**config.mk**
```make
export PLATFORM = asap7
export DESIGN_NAME = exec_stage_flat
export DESIGN_NICKNAME = d
export VERILOG_FILES = /design/src/rtl/exec_pkg.sv /design/src/rtl/exec_if.sv /design/src/rtl/exec_mul_seq.sv /design/src/rtl/exec_stage.sv /design/src/flat_wrapper.sv
export SDC_FILE = /design/constraint.sdc
export NUM_CORES = 1
export LEC_CHECK = 0
export BUFFER_PORTS_ARGS = -buffer_cell BUFx2_ASAP7_75t_R
export CAP_MARGIN = 20
export CORE_MARGIN = 1
export CORE_UTILIZATION = 45
export CORNER = BC
export DETAILED_ROUTE_END_ITERATION = 10
export GPL_ROUTABILITY_DRIVEN = 0
export SETUP_SLACK_MARGIN = 20.0
export SLEW_MARGIN = 20
export SYNTH_ARGS = -nofsm -noshare
export SYNTH_HDL_FRONTEND = slang
export SYNTH_SLANG_ARGS = --single-unit
```
**constraint.sdc**
```tcl
# times in ps, capacitances in fF
create_clock -name clk -period 550 [get_ports clk]
set_input_delay 110 -clock clk [delete_from_list [all_inputs] [get_ports clk]]
set_output_delay 110 -clock clk [all_outputs]
set_load 0.5 [all_outputs]
```
**src/rtl/exec_pkg.sv**
```systemverilog
// Shared definitions for the execute stage: alu_op codes, control-word layout,
// FSM state codes and flag bit positions.
package exec_pkg;
  localparam int DATA_W = 16;

  localparam logic [3:0] OP_NOP  = 4'd0;
  localparam logic [3:0] OP_MOV  = 4'd1;
  localparam logic [3:0] OP_ADD  = 4'd2;
  localparam logic [3:0] OP_SUB  = 4'd3;
  localparam logic [3:0] OP_AND  = 4'd4;
  localparam logic [3:0] OP_OR   = 4'd5;
  localparam logic [3:0] OP_NOT  = 4'd6;
  localparam logic [3:0] OP_INC  = 4'd7;
  localparam logic [3:0] OP_DEC  = 4'd8;
  localparam logic [3:0] OP_SHL  = 4'd9;
  localparam logic [3:0] OP_SHR  = 4'd10;
  localparam logic [3:0] OP_MUL  = 4'd11;
  localparam logic [3:0] OP_SETC = 4'd12;
  localparam logic [3:0] OP_CLRC = 4'd13;

  localparam int CTRL_USE_IMM   = 4;
  localparam int CTRL_REG_WRITE = 5;
  localparam int CTRL_MEM_READ  = 6;
  localparam int CTRL_MEM_WRITE = 7;

  localparam int FLAG_Z = 0;
  localparam int FLAG_N = 1;
  localparam int FLAG_C = 2;

  localparam logic [0:0] ST_IDLE = 1'b0;
  localparam logic [0:0] ST_MUL  = 1'b1;
endpackage

```
**src/rtl/exec_if.sv**
```systemverilog
// Decode->execute bundle and execute->memory result bundle as one interface.
interface exec_if;
  import exec_pkg::*;

  // A bundle transfers on a rising edge where in_valid && !stall && !flush; decode
  // holds its bundle while stall is high. out_valid pulses for one cycle per
  // completed bundle and is never back-pressured.
  logic              in_valid;
  logic [DATA_W-1:0] Imm_value_execute;
  logic [4:0]        shmnt_execute;
  logic [DATA_W-1:0] Rs_data_execute;
  logic [DATA_W-1:0] Rd_data_execute;
  logic [2:0]        Rd_execute;
  logic [7:0]        control_signals_execute;
  logic              flush;
  logic              stall;
  logic [DATA_W-1:0] result_mem;
  logic [DATA_W-1:0] store_data_mem;
  logic [2:0]        Rd_mem;
  logic [2:0]        ctrl_mem;
  logic              out_valid;
  logic [2:0]        flags;
  logic [0:0]        state_dbg;

  modport master (
    output in_valid, Imm_value_execute, shmnt_execute, Rs_data_execute,
           Rd_data_execute, Rd_execute, control_signals_execute, flush,
    input  stall, result_mem, store_data_mem, Rd_mem, ctrl_mem, out_valid,
           flags, state_dbg
  );

  modport slave (
    input  in_valid, Imm_value_execute, shmnt_execute, Rs_data_execute,
           Rd_data_execute, Rd_execute, control_signals_execute, flush,
    output stall, result_mem, store_data_mem, Rd_mem, ctrl_mem, out_valid,
           flags, state_dbg
  );
endinterface

```
**src/rtl/exec_mul_seq.sv**
```systemverilog
// Sequential shift-add multiplier; one partial product per clock, owns the
// IDLE/MUL state of the execute stage.
module exec_mul_seq
  import exec_pkg::*;
#(
  parameter int WIDTH      = 16,
  parameter int MUL_CYCLES = 16
) (
  input  logic               clk,
  input  logic               rst_n,
  input  logic               start,
  input  logic               abort,
  input  logic [WIDTH-1:0]   a,
  input  logic [WIDTH-1:0]   b,
  output logic [0:0]         state,
  output logic               busy,
  output logic               done,
  output logic [2*WIDTH-1:0] product_next
);
  localparam int CNT_W = $clog2(MUL_CYCLES);
  localparam logic [CNT_W-1:0] LAST = CNT_W'(MUL_CYCLES - 1);

  logic [CNT_W-1:0]   count;
  logic [2*WIDTH-1:0] acc;
  logic [2*WIDTH-1:0] mcand;
  logic [WIDTH-1:0]   mplier;

  assign busy = (state == ST_MUL);
  assign done = busy && (count == LAST);
  // Final product is presented combinationally so the stage registers it on the last iteration edge.
  assign product_next = acc + (mplier[0] ? mcand : '0);

  always_ff @(posedge clk or negedge rst_n) begin
    if (!rst_n) begin
      state  <= ST_IDLE;
      count  <= '0;
      acc    <= '0;
      mcand  <= '0;
      mplier <= '0;
    end else if (abort) begin
      state <= ST_IDLE;
      count <= '0;
    end else begin
      case (state)
        ST_IDLE: begin
          if (start) begin
            state  <= ST_MUL;
            count  <= '0;
            acc    <= '0;
            mcand  <= {{WIDTH{1'b0}}, a};
            mplier <= b;
          end
        end
        default: begin
          acc    <= product_next;
          mcand  <= mcand << 1;
          mplier <= mplier >> 1;
          count  <= count + CNT_W'(1);
          if (count == LAST) state <= ST_IDLE;
        end
      endcase
    end
  end
endmodule

```
**src/rtl/exec_stage.sv**
```systemverilog
// Execute stage: combinational ALU and flag update with a registered result
// bundle; MUL is delegated to exec_mul_seq and stalls decode while it runs.
module exec_stage
  import exec_pkg::*;
#(
  parameter int WIDTH      = 16,
  parameter int MUL_CYCLES = 16
) (
  input logic   clk,
  input logic   rst_n,
  exec_if.slave bus
);
  logic [3:0]         op;
  logic [WIDTH-1:0]   op_a;
  logic [WIDTH-1:0]   op_b;
  logic               accept;
  logic               mul_busy;
  logic               mul_done;
  logic [0:0]         mul_state;
  logic [2*WIDTH-1:0] mul_prod;
  logic [2*WIDTH-1:0] shl_wide;
  logic [2*WIDTH-1:0] shr_wide;
  logic               sh_zero;
  logic               sh_over;
  logic [WIDTH-1:0]   alu_res;
  logic               alu_c;
  logic               upd_zn;
  logic [WIDTH-1:0]   result_q;
  logic [WIDTH-1:0]   store_q;
  logic [2:0]         rd_q;
  logic [2:0]         ctrl_q;
  logic [2:0]         flags_q;
  logic               valid_q;
  logic [WIDTH-1:0]   pend_store;
  logic [2:0]         pend_rd;
  logic [2:0]         pend_ctrl;
  logic [2:0]         ctrl_in;

  assign op      = bus.control_signals_execute[3:0];
  assign op_a    = bus.Rd_data_execute;
  assign op_b    = bus.control_signals_execute[CTRL_USE_IMM] ? bus.Imm_value_execute
                                                             : bus.Rs_data_execute;
  assign ctrl_in = {bus.control_signals_execute[CTRL_MEM_WRITE],
                    bus.control_signals_execute[CTRL_MEM_READ],
                    bus.control_signals_execute[CTRL_REG_WRITE]};
  assign accept  = bus.in_valid && !mul_busy && !bus.flush;

  exec_mul_seq #(.WIDTH(WIDTH), .MUL_CYCLES(MUL_CYCLES)) u_mul (
    .clk          (clk),
    .rst_n        (rst_n),
    .start        (accept && (op == OP_MUL)),
    .abort        (bus.flush),
    .a            (op_a),
    .b            (op_b),
    .state        (mul_state),
    .busy         (mul_busy),
    .done         (mul_done),
    .product_next (mul_prod)
  );

  // Carry for shifts is the bit just beyond the kept window of the widened operand.
  assign shl_wide = {{WIDTH{1'b0}}, op_a} << bus.shmnt_execute;
  assign shr_wide = {op_a, {WIDTH{1'b0}}} >> bus.shmnt_execute;
  assign sh_zero  = (bus.shmnt_execute == 5'd0);
  assign sh_over  = (bus.shmnt_execute > 5'd16);

  always_comb begin
    alu_res = '0;
    alu_c   = flags_q[FLAG_C];
    upd_zn  = 1'b0;
    case (op)
      OP_MOV: alu_res = op_b;
      OP_ADD: begin {alu_c, alu_res} = {1'b0, op_a} + {1'b0, op_b}; upd_zn = 1'b1; end
      OP_SUB: begin {alu_c, alu_res} = {1'b0, op_a} - {1'b0, op_b}; upd_zn = 1'b1; end
      OP_AND: begin alu_res = op_a & op_b; upd_zn = 1'b1; end
      OP_OR:  begin alu_res = op_a | op_b; upd_zn = 1'b1; end
      OP_NOT: begin alu_res = ~op_a; upd_zn = 1'b1; end
      OP_INC: begin {alu_c, alu_res} = {1'b0, op_a} + (WIDTH+1)'(1); upd_zn = 1'b1; end
      OP_DEC: begin {alu_c, alu_res} = {1'b0, op_a} - (WIDTH+1)'(1); upd_zn = 1'b1; end
      OP_SHL: begin
        upd_zn = 1'b1;
        if (sh_over) begin alu_res = '0; alu_c = 1'b0; end
        else if (sh_zero) alu_res = op_a;
        else begin alu_res = shl_wide[WIDTH-1:0]; alu_c = shl_wide[WIDTH]; end
      end
      OP_SHR: begin
        upd_zn = 1'b1;
        if (sh_over) begin alu_res = '0; alu_c = 1'b0; end
        else if (sh_zero) alu_res = op_a;
        else begin alu_res = shr_wide[2*WIDTH-1:WIDTH]; alu_c = shr_wide[WIDTH-1]; end
      end
      OP_SETC: alu_c = 1'b1;
      OP_CLRC: alu_c = 1'b0;
      default: ;
    endcase
  end

  always_ff @(posedge clk or negedge rst_n) begin
    if (!rst_n) begin
      result_q   <= '0;
      store_q    <= '0;
      rd_q       <= '0;
      ctrl_q     <= '0;
      flags_q    <= '0;
      valid_q    <= 1'b0;
      pend_store <= '0;
      pend_rd    <= '0;
      pend_ctrl  <= '0;
    end else if (bus.flush) begin
      valid_q <= 1'b0;
    end else if (mul_done) begin
      result_q        <= mul_prod[WIDTH-1:0];
      store_q         <= pend_store;
      rd_q            <= pend_rd;
      ctrl_q          <= pend_ctrl;
      flags_q[FLAG_Z] <= (mul_prod[WIDTH-1:0] == '0);
      flags_q[FLAG_N] <= mul_prod[WIDTH-1];
      flags_q[FLAG_C] <= |mul_prod[2*WIDTH-1:WIDTH];
      valid_q         <= 1'b1;
    end else if (accept && (op == OP_MUL)) begin
      // Bundle fields are parked until the product is ready.
      pend_store <= op_a;
      pend_rd    <= bus.Rd_execute;
      pend_ctrl  <= ctrl_in;
      valid_q    <= 1'b0;
    end else if (accept) begin
      result_q        <= alu_res;
      store_q         <= op_a;
      rd_q            <= bus.Rd_execute;
      ctrl_q          <= ctrl_in;
      flags_q[FLAG_C] <= alu_c;
      if (upd_zn) begin
        flags_q[FLAG_Z] <= (alu_res == '0);
        flags_q[FLAG_N] <= alu_res[WIDTH-1];
      end
      valid_q <= 1'b1;
    end else begin
      valid_q <= 1'b0;
    end
  end

  assign bus.stall          = mul_busy;
  assign bus.result_mem     = result_q;
  assign bus.store_data_mem = store_q;
  assign bus.Rd_mem         = rd_q;
  assign bus.ctrl_mem       = ctrl_q;
  assign bus.flags          = flags_q;
  assign bus.out_valid      = valid_q;
  assign bus.state_dbg      = mul_state;
endmodule
```
**src/flat_wrapper.sv**
```systemverilog
// flat-port wrapper written by rule: the top's interface ports become plain ports
module exec_stage_flat import exec_pkg::*;
#(
  parameter int WIDTH      = 16,
  parameter int MUL_CYCLES = 16
)
  (clk, rst_n, bus_in_valid, bus_Imm_value_execute, bus_shmnt_execute, bus_Rs_data_execute, bus_Rd_data_execute, bus_Rd_execute, bus_control_signals_execute, bus_flush, bus_stall, bus_result_mem, bus_store_data_mem, bus_Rd_mem, bus_ctrl_mem, bus_out_valid, bus_flags, bus_state_dbg);
  exec_if bus_i ();
  input logic clk;
  input logic rst_n;
  input wire logic [$bits(bus_i.in_valid)-1:0] bus_in_valid;
  input wire logic [$bits(bus_i.Imm_value_execute)-1:0] bus_Imm_value_execute;
  input wire logic [$bits(bus_i.shmnt_execute)-1:0] bus_shmnt_execute;
  input wire logic [$bits(bus_i.Rs_data_execute)-1:0] bus_Rs_data_execute;
  input wire logic [$bits(bus_i.Rd_data_execute)-1:0] bus_Rd_data_execute;
  input wire logic [$bits(bus_i.Rd_execute)-1:0] bus_Rd_execute;
  input wire logic [$bits(bus_i.control_signals_execute)-1:0] bus_control_signals_execute;
  input wire logic [$bits(bus_i.flush)-1:0] bus_flush;
  output wire logic [$bits(bus_i.stall)-1:0] bus_stall;
  output wire logic [$bits(bus_i.result_mem)-1:0] bus_result_mem;
  output wire logic [$bits(bus_i.store_data_mem)-1:0] bus_store_data_mem;
  output wire logic [$bits(bus_i.Rd_mem)-1:0] bus_Rd_mem;
  output wire logic [$bits(bus_i.ctrl_mem)-1:0] bus_ctrl_mem;
  output wire logic [$bits(bus_i.out_valid)-1:0] bus_out_valid;
  output wire logic [$bits(bus_i.flags)-1:0] bus_flags;
  output wire logic [$bits(bus_i.state_dbg)-1:0] bus_state_dbg;
  assign bus_i.in_valid = bus_in_valid;
  assign bus_i.Imm_value_execute = bus_Imm_value_execute;
  assign bus_i.shmnt_execute = bus_shmnt_execute;
  assign bus_i.Rs_data_execute = bus_Rs_data_execute;
  assign bus_i.Rd_data_execute = bus_Rd_data_execute;
  assign bus_i.Rd_execute = bus_Rd_execute;
  assign bus_i.control_signals_execute = bus_control_signals_execute;
  assign bus_i.flush = bus_flush;
  assign bus_stall = bus_i.stall;
  assign bus_result_mem = bus_i.result_mem;
  assign bus_store_data_mem = bus_i.store_data_mem;
  assign bus_Rd_mem = bus_i.Rd_mem;
  assign bus_ctrl_mem = bus_i.ctrl_mem;
  assign bus_out_valid = bus_i.out_valid;
  assign bus_flags = bus_i.flags;
  assign bus_state_dbg = bus_i.state_dbg;
  exec_stage #(.WIDTH(WIDTH), .MUL_CYCLES(MUL_CYCLES)) u_core (.clk(clk), .rst_n(rst_n), .bus(bus_i));
endmodule
```
==> metrics.md, run 1 <==
| Metric | Value |
|---|---|
| Final Total Pwr | 0.00216 W |
| Via-to-Cell Ratio | 8.85 |
| Antenna fix cells | 0 |
| Share of cells above drive strength 1 | 37.1% |
| Total GRT Usage | 12.7% |
| DP Area | 248 µm² |
| Power Density | roughly 8400 nW/µm² |
| Finished Layout Cells | 2267 |
| CTS root buffer | BUFx8 |
| Area of the multi-input gates | ~160 µm² |
| Routed WL per cell | 2.97 µm |
| Number of post-CTS setup repair buffers | 0 |
| Hold Buf Count CTS | 0 |
| Largest net degree at the start of global routing | 65 |
| Final hold violations | 0 |
| Clk buf depth | 2 |
| Worst Path Arrival | 499 ps |
| Pre-antenna DRT Iters | 4 |
| Startpoint Class | flop |
| Predominant post-synthesis flop cell | DFFASRHQNx1 |
| Largest cells by area after synthesis | DFFASRHQNx1 (24%), XNOR2x2 (7.8%), OA211x2 (6.1%) |
| Critical Path Sink Type | flop |
| Chip width | 25.1 µm |
| DRC | 0 |
| Reg-to-reg startpoint | u_core.u_mul.mplier[0]$_DFFE_PN0P_ |
| Final wirelength | 6730 µm |
| Logic pwr share | a little under half |
| # rows | 85 |
| GR M2 Demand/Resource | 30.0% |
| Max Clk Rate | 2250 MHz |
| Clock power share | 24.7% |
| Starting density of the core | 45.4% |
| GR peak layer | M2 |
| Mapped Cells | 1956 |
| Worst path cell trace | BUFx3 -> OR5x1 -> AO33x2 -> OR3x1 -> OA221x2 -> OA221x2 -> OA221x2 -> XOR2x2 -> OR5x1 -> OR5x1 -> AO22x2 |
| Unique masters post-synth | 48 |
| P_int | 0.00131 W |
| Clk Latency, worst-skew pair | 62 ps |
| CP Max Fanout | 64 |
| Fin crit period | 444 ps |
| Final slew viol count | 0 |
| Port Buf Inserts | 111 |
| FF/Latch Area | 56.5 µm² |
| Final period util | 80.8% |
| CP max stage delay | 57 ps |
| CTS resizes | 0 |
| Sw Ratio | around two fifths |
| Seq pwr share | 29.4% |
| Final setup vio count | 0 |
| Worst hold start | u_core.pend_store[0]$_DFFE_PN0P_ |
| Placed Cells | approximately 2200 |
| Slew of the pin with the lowest slew margin | ~210 ps |
| Avg Cell Area, Syn | 0.123 µm² |
| Clock Sinks | 149 |
| Synth top area share | 23.6% |
| Routed vias | about 20000 |
| CTS Buf Count | 17 |
| Leak | 153 nW |
| GRT Residual Overflow | 0 |
| TritonCTS clock tree | built |
| Total die area | about 630 µm² |
| Yosys top cell by area | DFFASRHQNx1 |
| Total number of yosys warnings | 1 |
| Async S/R FF share, synth | 100% |
| Fin Clk Skew | 5.26 ps |
| HPWL after detailed placement | 5040 µm |
| Detailed Route Iter0 Violations | 608 |
| Post-route ant nets | 0 |
| M4 GRT Util | about 3.4% |
| Slew HR | 32.8% |
| NetSw | 0.000843 W |
| Status | complete, no violations |
| Die Y | between 20 and 30 µm |
| Mapped Area | ~240 µm² |
| Critical setup path kind | reg -> reg |
| Setup crit start | u_core.u_mul.mplier[0]$_DFFE_PN0P_ |
| Slowest-stage cell, CP | BUFx3 |
| Number of synthesized register bits | 149 |
| Boundary pin count | 112 |
| H-tree levels | 4 |
| Clock slew at reported path FFs | 10 ps |
| Sequential area share after synthesis | about a quarter |
| Required @ worst endpoint | 605 ps |
| M3 Use GR | between 20% and 30% |
| Max VDD drop | 3520 µV |
| Area growth syn-to-layout | 6.72% |
| Min-delay worst type | reg -> reg |
| First-pass GRT wire length | 9950 µm |
| Filler cell count | 2839 |
| Vias in the first global route | between 15000 and 20000 |
| Finished Cell Area | 256 µm² |
| Max cap viols | 0 |
| Fin nets | 2155 |
| Fin Setup TNS | 0 ps |
| RSZ-0062 raised after global routing | false |
| Core area | ~530 µm² |
==> cell usage in the layout (no fill, tap or decap), drive strengths merged, types with 6 or more instances in the layout <==
| cell | Yosys | routed |
|---|---|---|
| AND2 | 80 | 80 |
| AND3 | 46 | 46 |
| AND4 | 23 | 23 |
| AND5 | 13 | 13 |
| AO21 | 141 | 141 |
| AO211 | 6 | 6 |
| AO22 | 9 | 9 |
| AO221 | 24 | 24 |
| AO31 | 6 | 6 |
| AO32 | 43 | 43 |
| AOI21 | 85 | 85 |
| AOI211 | 14 | 14 |
| AOI22 | 10 | 10 |
| AOI221 | 7 | 7 |
| BUF | 185 | 167 |
| DFFASRHQN | 149 | 149 |
| INV | 177 | 186 |
| MAJ | 53 | 53 |
| NAND2 | 103 | 103 |
| NOR2 | 80 | 80 |
| OA21 | 93 | 93 |
| OA211 | 125 | 125 |
| OA22 | 15 | 15 |
| OA221 | 6 | 6 |
| OA33 | 6 | 6 |
| OAI21 | 32 | 32 |
| OAI22 | 25 | 25 |
| OR2 | 73 | 73 |
| OR3 | 112 | 112 |
| OR4 | 40 | 40 |
| OR5 | 27 | 27 |
| TIEHI | 1 | 149 |
| XNOR2 | 120 | 120 |
| XOR2 | 7 | 7 |
==> cells in the mapped netlist, drive strengths merged (14+ instances only) <==
cell type	n
MAJ	53
OA21	93
NOR2	80
AOI21	85
OA211	125
BUF	185
OR4	40
INV	177
DFFASRHQN	149
OA22	15
AND2	80
AND4	23
AND3	46
OR2	73
XNOR2	120
NAND2	103
AO221	24
AO32	43
OR3	112
OAI21	32
AOI211	14
AO21	141
OR5	27
OAI22	25
==> layout make-up <==
cell class,instances,area share (%)
inverter,177,3.06
sequential,149,22.1
multi-input combinational,1444,63.0
clock buffer,21,2.39
tie,149,2.55
timing repair buffer,146,4.39
tap,170,1.94
clock inverter,11,0.564
==> final timing paths <==
check | depth (start not counted) | slack, ps | to
max in group asynchronous | 2 | 355 | u_core.u_mul.acc[21]$_DFFE_PN0P_
max reg2reg | 11 | 106 | u_core.bus.flags[2]$_DFFE_PN0P_
min in group asynchronous | 1 | 52 | u_core.pend_store[4]$_DFFE_PN0P_
min reg2reg | 1 | 39 | u_core.pend_store[0]$_DFFE_PN0P_
max | 11 | 106 | u_core.bus.flags[2]$_DFFE_PN0P_
min | 1 | 39 | u_core.pend_store[0]$_DFFE_PN0P_
==> routing by layer <==
| metal | wire length (µm) | up-vias |
|---|---|---|
| M4 | 760 | 133 |
| M5 | 137 | 2 |
| M3 | 3360 | 1418 |
| M1 | - | 7138 |
| M7 | 0 | - |
| M2 | 2470 | 11400 |
| M6 | 0 | 0 |
==> sequential cells by signal (all words and copies together) (netlist names) <==
register and flops:
u_core.u_mul.count 4, u_core.u_mul.mplier 16, u_core.bus.store_data_mem 16, u_core.bus.ctrl_mem 3
u_core.u_mul.acc 32, u_core.pend_ctrl 3, u_core.bus.out_valid 1, u_core.bus.result_mem 16
u_core.bus.flags 3, u_core.pend_rd 3, u_core.pend_store 16, u_core.u_mul.mcand 32
u_core.bus.Rd_mem 3, u_core.u_mul.busy 1
==> power by group through the flow <==
stage          logic [W]  registers (W)  clock network, W
5_1_grt          0.00103       0.000643          0.000551
6_report        0.000991       0.000634          0.000532
2_1_floorplan   0.000990       0.000524                 0
4_1_cts         0.000983       0.000633          0.000538
3_3_place_gp    0.000975       0.000637                 0
3_5_place_dp    0.000980       0.000639                 0
==> critical path: cells and delay by family, from the launching register on <==
family / cells / cell delay, ps
xor gates and xnor gates: 1 / 20
DFF: 1 / 53
and+or+nand+nor: 4 / 142
buffers and inverters: 1 / 57
AOI/OAI and AO/OA: 5 / 142
==> metrics by stage <==
stage	worst slack (ps)	hold WS [ps]	utilization [%]
floorplan	42.4	36.8	-
global placement	57.5	38.1	47.0
detailed placement	55.0	38.8	47.0
CTS	108	39.0	48.5
global route	103	39.8	48.5
finish	106	39.2	48.5
==> kinds of logic after synthesis <==
logic type / share of synthesized area (%)
adders and majority gates: 3.16
DFF: 23.6
other: 0.0182
buffers and inverters: 9.15
and+or+nand+nor: 23.3
xor gates and xnor gates: 8.52
AOI/OAI and AO/OA: 32.3
Note: power is estimated with default switching activity, not from simulation.
==> run 2: changes to the inputs <==
==> constraint.sdc (replaced) <==
# times in ps, capacitances in fF
create_clock -name clk -period 450 [get_ports clk]
set_input_delay 90 -clock clk [delete_from_list [all_inputs] [get_ports clk]]
set_output_delay 90 -clock clk [all_outputs]
set_load 0.5 [all_outputs]
==> run 2 against run 1 <==
- clock skew is 0.89 ps higher
- final area is 1.7% higher
- clock power grew 21%
- critical path type unchanged
- via count is 1.1% higher
- setup slack got worse by 73 ps
- count of clock-buffer cells in the layout decreased by 1
- non-clock buffer count grew 48
- largest cell class unchanged
- total power grew 22%
- critical path depth grew 3
- final cell count grew 2.1%
- register-to-register slack got worse by 73 ps
- largest power group unchanged
==> metrics.md, run 2 (synthesis results as in run 1) <==
| Metric | Value |
|---|---|
| Vias in the first global route | 17300 |
| Max cap viols | 0 |
| Sw Ratio | 39.0% |
| Core area | between 500 and 600 µm² |
| NetSw | just over 0.001 W |
| Power Density | just over 10000 nW/µm² |
| Detailed Route Iter0 Violations | 552 |
| Clk Latency, worst-skew pair | 62 ps |
| Slew HR | between 30 and 40% |
| CTS Buf Count | 17 |
| Worst setup margin | 32.3 ps |
| Chip width | 25.1 µm |
| TritonCTS clock tree | built |
| Critical Path Sink Type | flop |
| Fin Setup TNS | 0 ps |
| Startpoint Class | flop |
| Most common cell after layout, fill and taps aside | INVx1 |
| Pre-antenna DRT Iters | 5 |
| Reg-to-reg startpoint | u_core.u_mul.mcand[0]$_DFFE_PN0P_ |
| Seq pwr share | between 20 and 30% |
| Port Buf Inserts | 111 |
| M2 Routed Length | 2460 µm |
| Antenna fix cells | 0 |
| Max VDD drop | 4090 µV |
| P_int | ~0.0016 W |
| Fin crit period | 418 ps |
| Post-route ant nets | 0 |
| Routed vias | 20300 |
| Final hold violations | 0 |
| RSZ-0062 raised after global routing | false |
| Via-to-Cell Ratio | 8.77 |
| Leak | about 160 nW |
| CTS root buffer | BUFx8 |
| WL M4 | 716 µm |
| Required @ worst endpoint | between 500 and 600 ps |
| Routed WL per cell | 2.91 µm |
| Hold Buf Count CTS | 0 |
| Clock power share | 24.4% |
| Clk buf depth | 2 |
| Finished Layout Cells | 2315 |
| Number of post-CTS setup repair buffers | 0 |
| Clock Sinks | 149 |
| Filler cell count | 2849 |
| Most frequent cells in the layout | INVx1 (173), DFFASRHQNx1 (149), TIEHIx1 (149) |
| Final wirelength | between 6000 and 7000 µm |
| Max Clk Rate | 2390 MHz |
| # rows | 85 |
| Placed Cells | 2283 |
| Boundary pin count | 112 |
| Final setup vio count | 0 |
| Fin Clk Skew | a little over 6 ps |
| Critical setup path kind | reg -> reg |
| Slew of the pin with the lowest slew margin | 212 ps |
| Total die area | between 600 and 700 µm² |
| Worst Path Arrival | 474 ps |
| Final slew viol count | 0 |
| GRT Residual Overflow | 0 |
| Starting density of the core | 45.4% |
| First-pass GRT wire length | just under 10000 µm |
| Area growth syn-to-layout | 8.53% |
| Final hold slack | 35.8 ps |
| Fin nets | 2203 |
| Setup crit start | u_core.u_mul.mcand[0]$_DFFE_PN0P_ |
| H-tree levels | 4 |
| Total GRT Usage | about an eighth |
| Min-delay worst type | in -> async |
| Largest regs | u_core.u_mul.acc (32), u_core.u_mul.mcand (32) |
| Clock slew at reported path FFs | 11 ps |
| CTS resizes | 0 |
| Final period util | 92.8% |
| DR WL M3 | 3360 µm |
| CP Max Fanout | 5 |
| DRC | 0 |
| Worst slack, placed | 7.98 ps |
| Status | complete, no violations |
| Share of cells above drive strength 1 | 38.7% |
| Logic pwr share | between 40% and 50% |
| Die Y | approximately 25 µm |
| Largest net degree at the start of global routing | 62 |
| HPWL after detailed placement | just over 5000 µm |
## run 2: cell count changes in the layout (fill, tap and decap cells not counted), sizes merged
cell / before / now
CKINVDC: 2 / 1
BUF: 167 / 214
INV: 186 / 188
## run 2: layer usage
layer  vias up  track usage, %  part of all wire, %
M7           -               0                    0
M6           0               0                0.015
M5           6            3.08                  2.9
M4         154            2.55                   11
M3        1448            26.1                   50
M2       11500            30.4                   37
M1        7234               -                    -
## run 2: area by class of cell
cell class	instances	area [µm²]	share of cell area, %
Clock buffer	20	5.95	2.29
Tap cell	170	4.96	1.91
Clock inverter	12	1.33	0.510
Timing Repair Buffer	194	15.7	6.02
Tie cell	149	6.52	2.51
Inverter	177	7.81	3.00
Sequential cell	149	56.5	21.7
Multi-Input combinational cell	1444	161	62.1
## run 2: worst paths after layout
| path | cells after the start | end | slack, ps |
|---|---|---|---|
| max reg2reg | 14 | u_core.bus.flags[2]$_DFFE_PN0P_ | 32 |
| min in group clk | 1 | u_core.pend_store[0]$_DFFE_PN0P_ | 39 |
| max | 14 | u_core.bus.flags[2]$_DFFE_PN0P_ | 32 |
| max in group asynchronous | 2 | u_core.bus.store_data_mem[7]$_DFFE_PN0P_ | 282 |
| min reg2reg | 1 | u_core.pend_store[0]$_DFFE_PN0P_ | 39 |
| min | 1 | u_core.u_mul.mcand[24]$_DFFE_PN0P_ | 36 |
## run 2: worst max-delay path: stages (launching register included)
cell         delay (ps)
DFFASRHQNx1          55
OR3x1                29
INVx1                15
FAx1                 25
AO22x1               25
OR3x1                23
AO32x1               27
AO221x1              34
OR4x1                28
AND3x1               19
XNOR2x2              23
OR4x1                28
OR5x1                27
OR5x1                29
AO22x2               20
## run 2: through the flow
step / cell area (µm²) / power [W] / utilization, %
after floorplan: 248 / 0.00187 / -
after global placement: 253 / 0.00198 / 47.9
after detailed placement: 253 / 0.00199 / 47.9
after CTS: 260 / 0.00264 / 49.3
after global routing: 260 / 0.00272 / 49.3
final: 260 / 0.00264 / 49.3
## run 2: power by group through the flow
| stage | Clock (W) | Combinational [W] | Sequential, W |
|---|---|---|---|
| 6_report | 0.000645 | 0.00123 | 0.000768 |
| 5_1_grt | 0.000671 | 0.00127 | 0.000778 |
| 4_1_cts | 0.000654 | 0.00122 | 0.000766 |
| 3_5_place_dp | 0 | 0.00122 | 0.000774 |
| 3_3_place_gp | 0 | 0.00121 | 0.000772 |
| 2_1_floorplan | 0 | 0.00123 | 0.000641 |
==> run 3: changes to the inputs <==
--- a/config.mk
+++ b/config.mk
@@ -12,7 +12,9 @@
 export CORNER = BC
 export DETAILED_ROUTE_END_ITERATION = 10
 export GPL_ROUTABILITY_DRIVEN = 0
+export REMOVE_ABC_BUFFERS = 1
 export SETUP_SLACK_MARGIN = 20.0
+export SKIP_CTS_REPAIR_TIMING = 1
 export SLEW_MARGIN = 20
 export SYNTH_ARGS = -nofsm -noshare
 export SYNTH_HDL_FRONTEND = slang
==> run 3 against run 2 <==
- die area stayed put
- worst hold slack worse by 4.9 ps
- via count is 1.0% higher
- count of clock-buffer cells in the layout is 3 lower
- non-clock buffer count is 16 higher
- final area is 1.3% higher
- combinational power hardly changed
- total power is 1.7% higher
- critical endpoint unchanged
==> metrics.md, run 3 (synthesis results as in run 1) <==
| Metric | Value |
|---|---|
| Status | complete, no violations |
| Fin Clk Skew | ~9.4 ps |
| CP Max Fanout | 45 |
| Routed WL per cell | between 2 and 3 µm |
| Leak | 160 nW |
| Pre-antenna DRT Iters | 4 |
| # rows | 85 |
| Antenna fix cells | 0 |
| Fin nets | ~2200 |
| Routed vias | 20500 |
| Max Clk Rate | 2320 MHz |
| Final slew viol count | 0 |
| Clock slew at reported path FFs | 13 ps |
| RSZ-0062 raised after global routing | false |
| Most frequent cells in the layout | INVx1 (173), DFFASRHQNx1 (149), TIEHIx1 (149) |
| Worst Path Arrival | 489 ps |
| Largest regs | u_core.u_mul.acc (32), u_core.u_mul.mcand (32) |
| Chip width | 25.1 µm |
| Clk buf depth | 2 |
| Final setup vio count | 0 |
| Critical setup path kind | reg -> reg |
| Power Density | 10200 nW/µm² |
| HPWL after detailed placement | 5120 µm |
| H-tree levels | 4 |
| Max cap viols | 0 |
| DRC | 0 |
| Final period util | 95.7% |
| Final hold slack | between 30 and 40 ps |
| Final hold violations | 0 |
| Slew of the pin with the lowest slew margin | ~230 ps |
| Boundary pin count | 112 |
| Clk Latency, worst-skew pair | 67 ps |
| Placed Cells | around 2300 |
| Share of cells above drive strength 1 | 39.0% |
| Max VDD drop | around 3500 µV |
| Finished Cell Area | 263 µm² |
| Port Buf Inserts | between 100 and 150 |
| GRT Residual Overflow | 0 |
| Critical Path Sink Type | flop |
| Via-to-Cell Ratio | 8.79 |
| Fin Setup TNS | 0 ps |
| Area growth syn-to-layout | 9.90% |
| Core area | 528 µm² |
| Worst slack, placed | -2.10 ps |
| CTS root buffer | BUFx8 |
| Logic pwr share | 46.2% |
| Total die area | 629 µm² |
| P_int | 0.00160 W |
| Detailed Route Iter0 Violations | 557 |
| NetSw | 0.00108 W |
| Finished Layout Cells | 2331 |
| Most common cell after layout, fill and taps aside | INVx1 |
| Worst setup margin | about 19 ps |
| Vias in the first global route | around 17000 |
| Clock power share | 25.3% |
| Slew HR | around 27% |
| TritonCTS clock tree | built |
| Post-route ant nets | 0 |
| Starting density of the core | between 40 and 50% |
| Sw Ratio | 40.4% |
| Fin crit period | 431 ps |
| Die Y | 25.1 µm |
| Startpoint Class | flop |
| Required @ worst endpoint | slightly above 500 ps |
| Seq pwr share | between 20% and 30% |
| Largest net degree at the start of global routing | 62 |
| First-pass GRT wire length | 10000 µm |
| Clock Sinks | around 150 |
| Total GRT Usage | 13.0% |
| Final wirelength | ~7000 µm |
| CTS Buf Count | 17 |
| Min-delay worst type | in -> async |
| DP Area | 254 µm² |
run 3: cell types whose count changed in the layout (fill, tap and decap cells not counted), sizes merged:
cell	change
BUF	+13
CKINVDC	+8
INV	-5
run 3: layout make-up:
| type | instances | area (µm²) |
|---|---|---|
| fillers | 2873 | 265 |
| multi-input cells | 1444 | 161 |
| flip-flops and latches | 149 | 56.5 |
| repair buffers | 210 | 17.4 |
| inverters | 177 | 7.81 |
| tie cells | 149 | 6.52 |
| clock buffers | 17 | 5.31 |
| well taps | 170 | 4.96 |
| clock inverters | 15 | 3.67 |
run 3: path summary, 6_finish.rpt:
kind / from / cells after the start / endpoint / slack [ps]
min: rst_n / 1 / u_core.bus.store_data_mem[2]$_DFFE_PN0P_ / 31
max reg2reg: u_core.u_mul.mplier[0]$_DFFE_PN0P_ / 13 / u_core.bus.flags[2]$_DFFE_PN0P_ / 19
min in group clk: bus_control_signals_execute[7] / 2 / u_core.pend_ctrl[2]$_DFFE_PN0P_ / 37
min reg2reg: u_core.bus.store_data_mem[4]$_DFFE_PN0P_ / 1 / u_core.bus.store_data_mem[4]$_DFFE_PN0P_ / 40
max: u_core.u_mul.mplier[0]$_DFFE_PN0P_ / 13 / u_core.bus.flags[2]$_DFFE_PN0P_ / 19
max in group asynchronous: rst_n / 2 / u_core.u_mul.mcand[9]$_DFFE_PN0P_ / 293
run 3: per-layer routing:
layer | up-vias | wire [µm] | part of all wire (%) | GRT usage, %
M3 | 1477 | 3370 | 49 | 26.2
M1 | 7264 | - | - | -
M2 | 11600 | 2570 | 37 | 31.1
M6 | 4 | 0 | 0 | 0
M4 | 163 | 720 | 11 | 2.82
M7 | - | 8 | 0.12 | 0
M5 | 4 | 186 | 2.7 | 3.11
run 3: power groups by stage:
stage               clock network (W)  registers [W]  logic, W
global placement                    0       0.000770   0.00122
global route                 0.000706       0.000776   0.00128
finish                       0.000680       0.000764   0.00124
detailed placement                  0       0.000773   0.00123
CTS                          0.000684       0.000764   0.00123
floorplan                           0       0.000789   0.00100
run 3: through the flow:
| stage | total power [W] | utilization [%] |
|---|---|---|
| 6_report | 0.00268 | 49.9 |
| 5_1_grt | 0.00277 | 49.9 |
| 4_1_cts | 0.00268 | 49.9 |
| 3_5_place_dp | 0.00200 | 48.2 |
| 3_3_place_gp | 0.00199 | 48.2 |
| 2_1_floorplan | 0.00179 | - |
run 3: worst max-delay path, stage by stage, from the launching register on:
cell and delay [ps]:
DFFASRHQNx1 43, BUFx8 28, BUFx3 43, AOI21x1 19, OR3x1 15, AND3x1 25, OR2x2 22, OA21x2 17
AND3x1 26, XNOR2x2 28, OR4x1 29, OR5x1 34, OR5x1 36, AO22x2 20
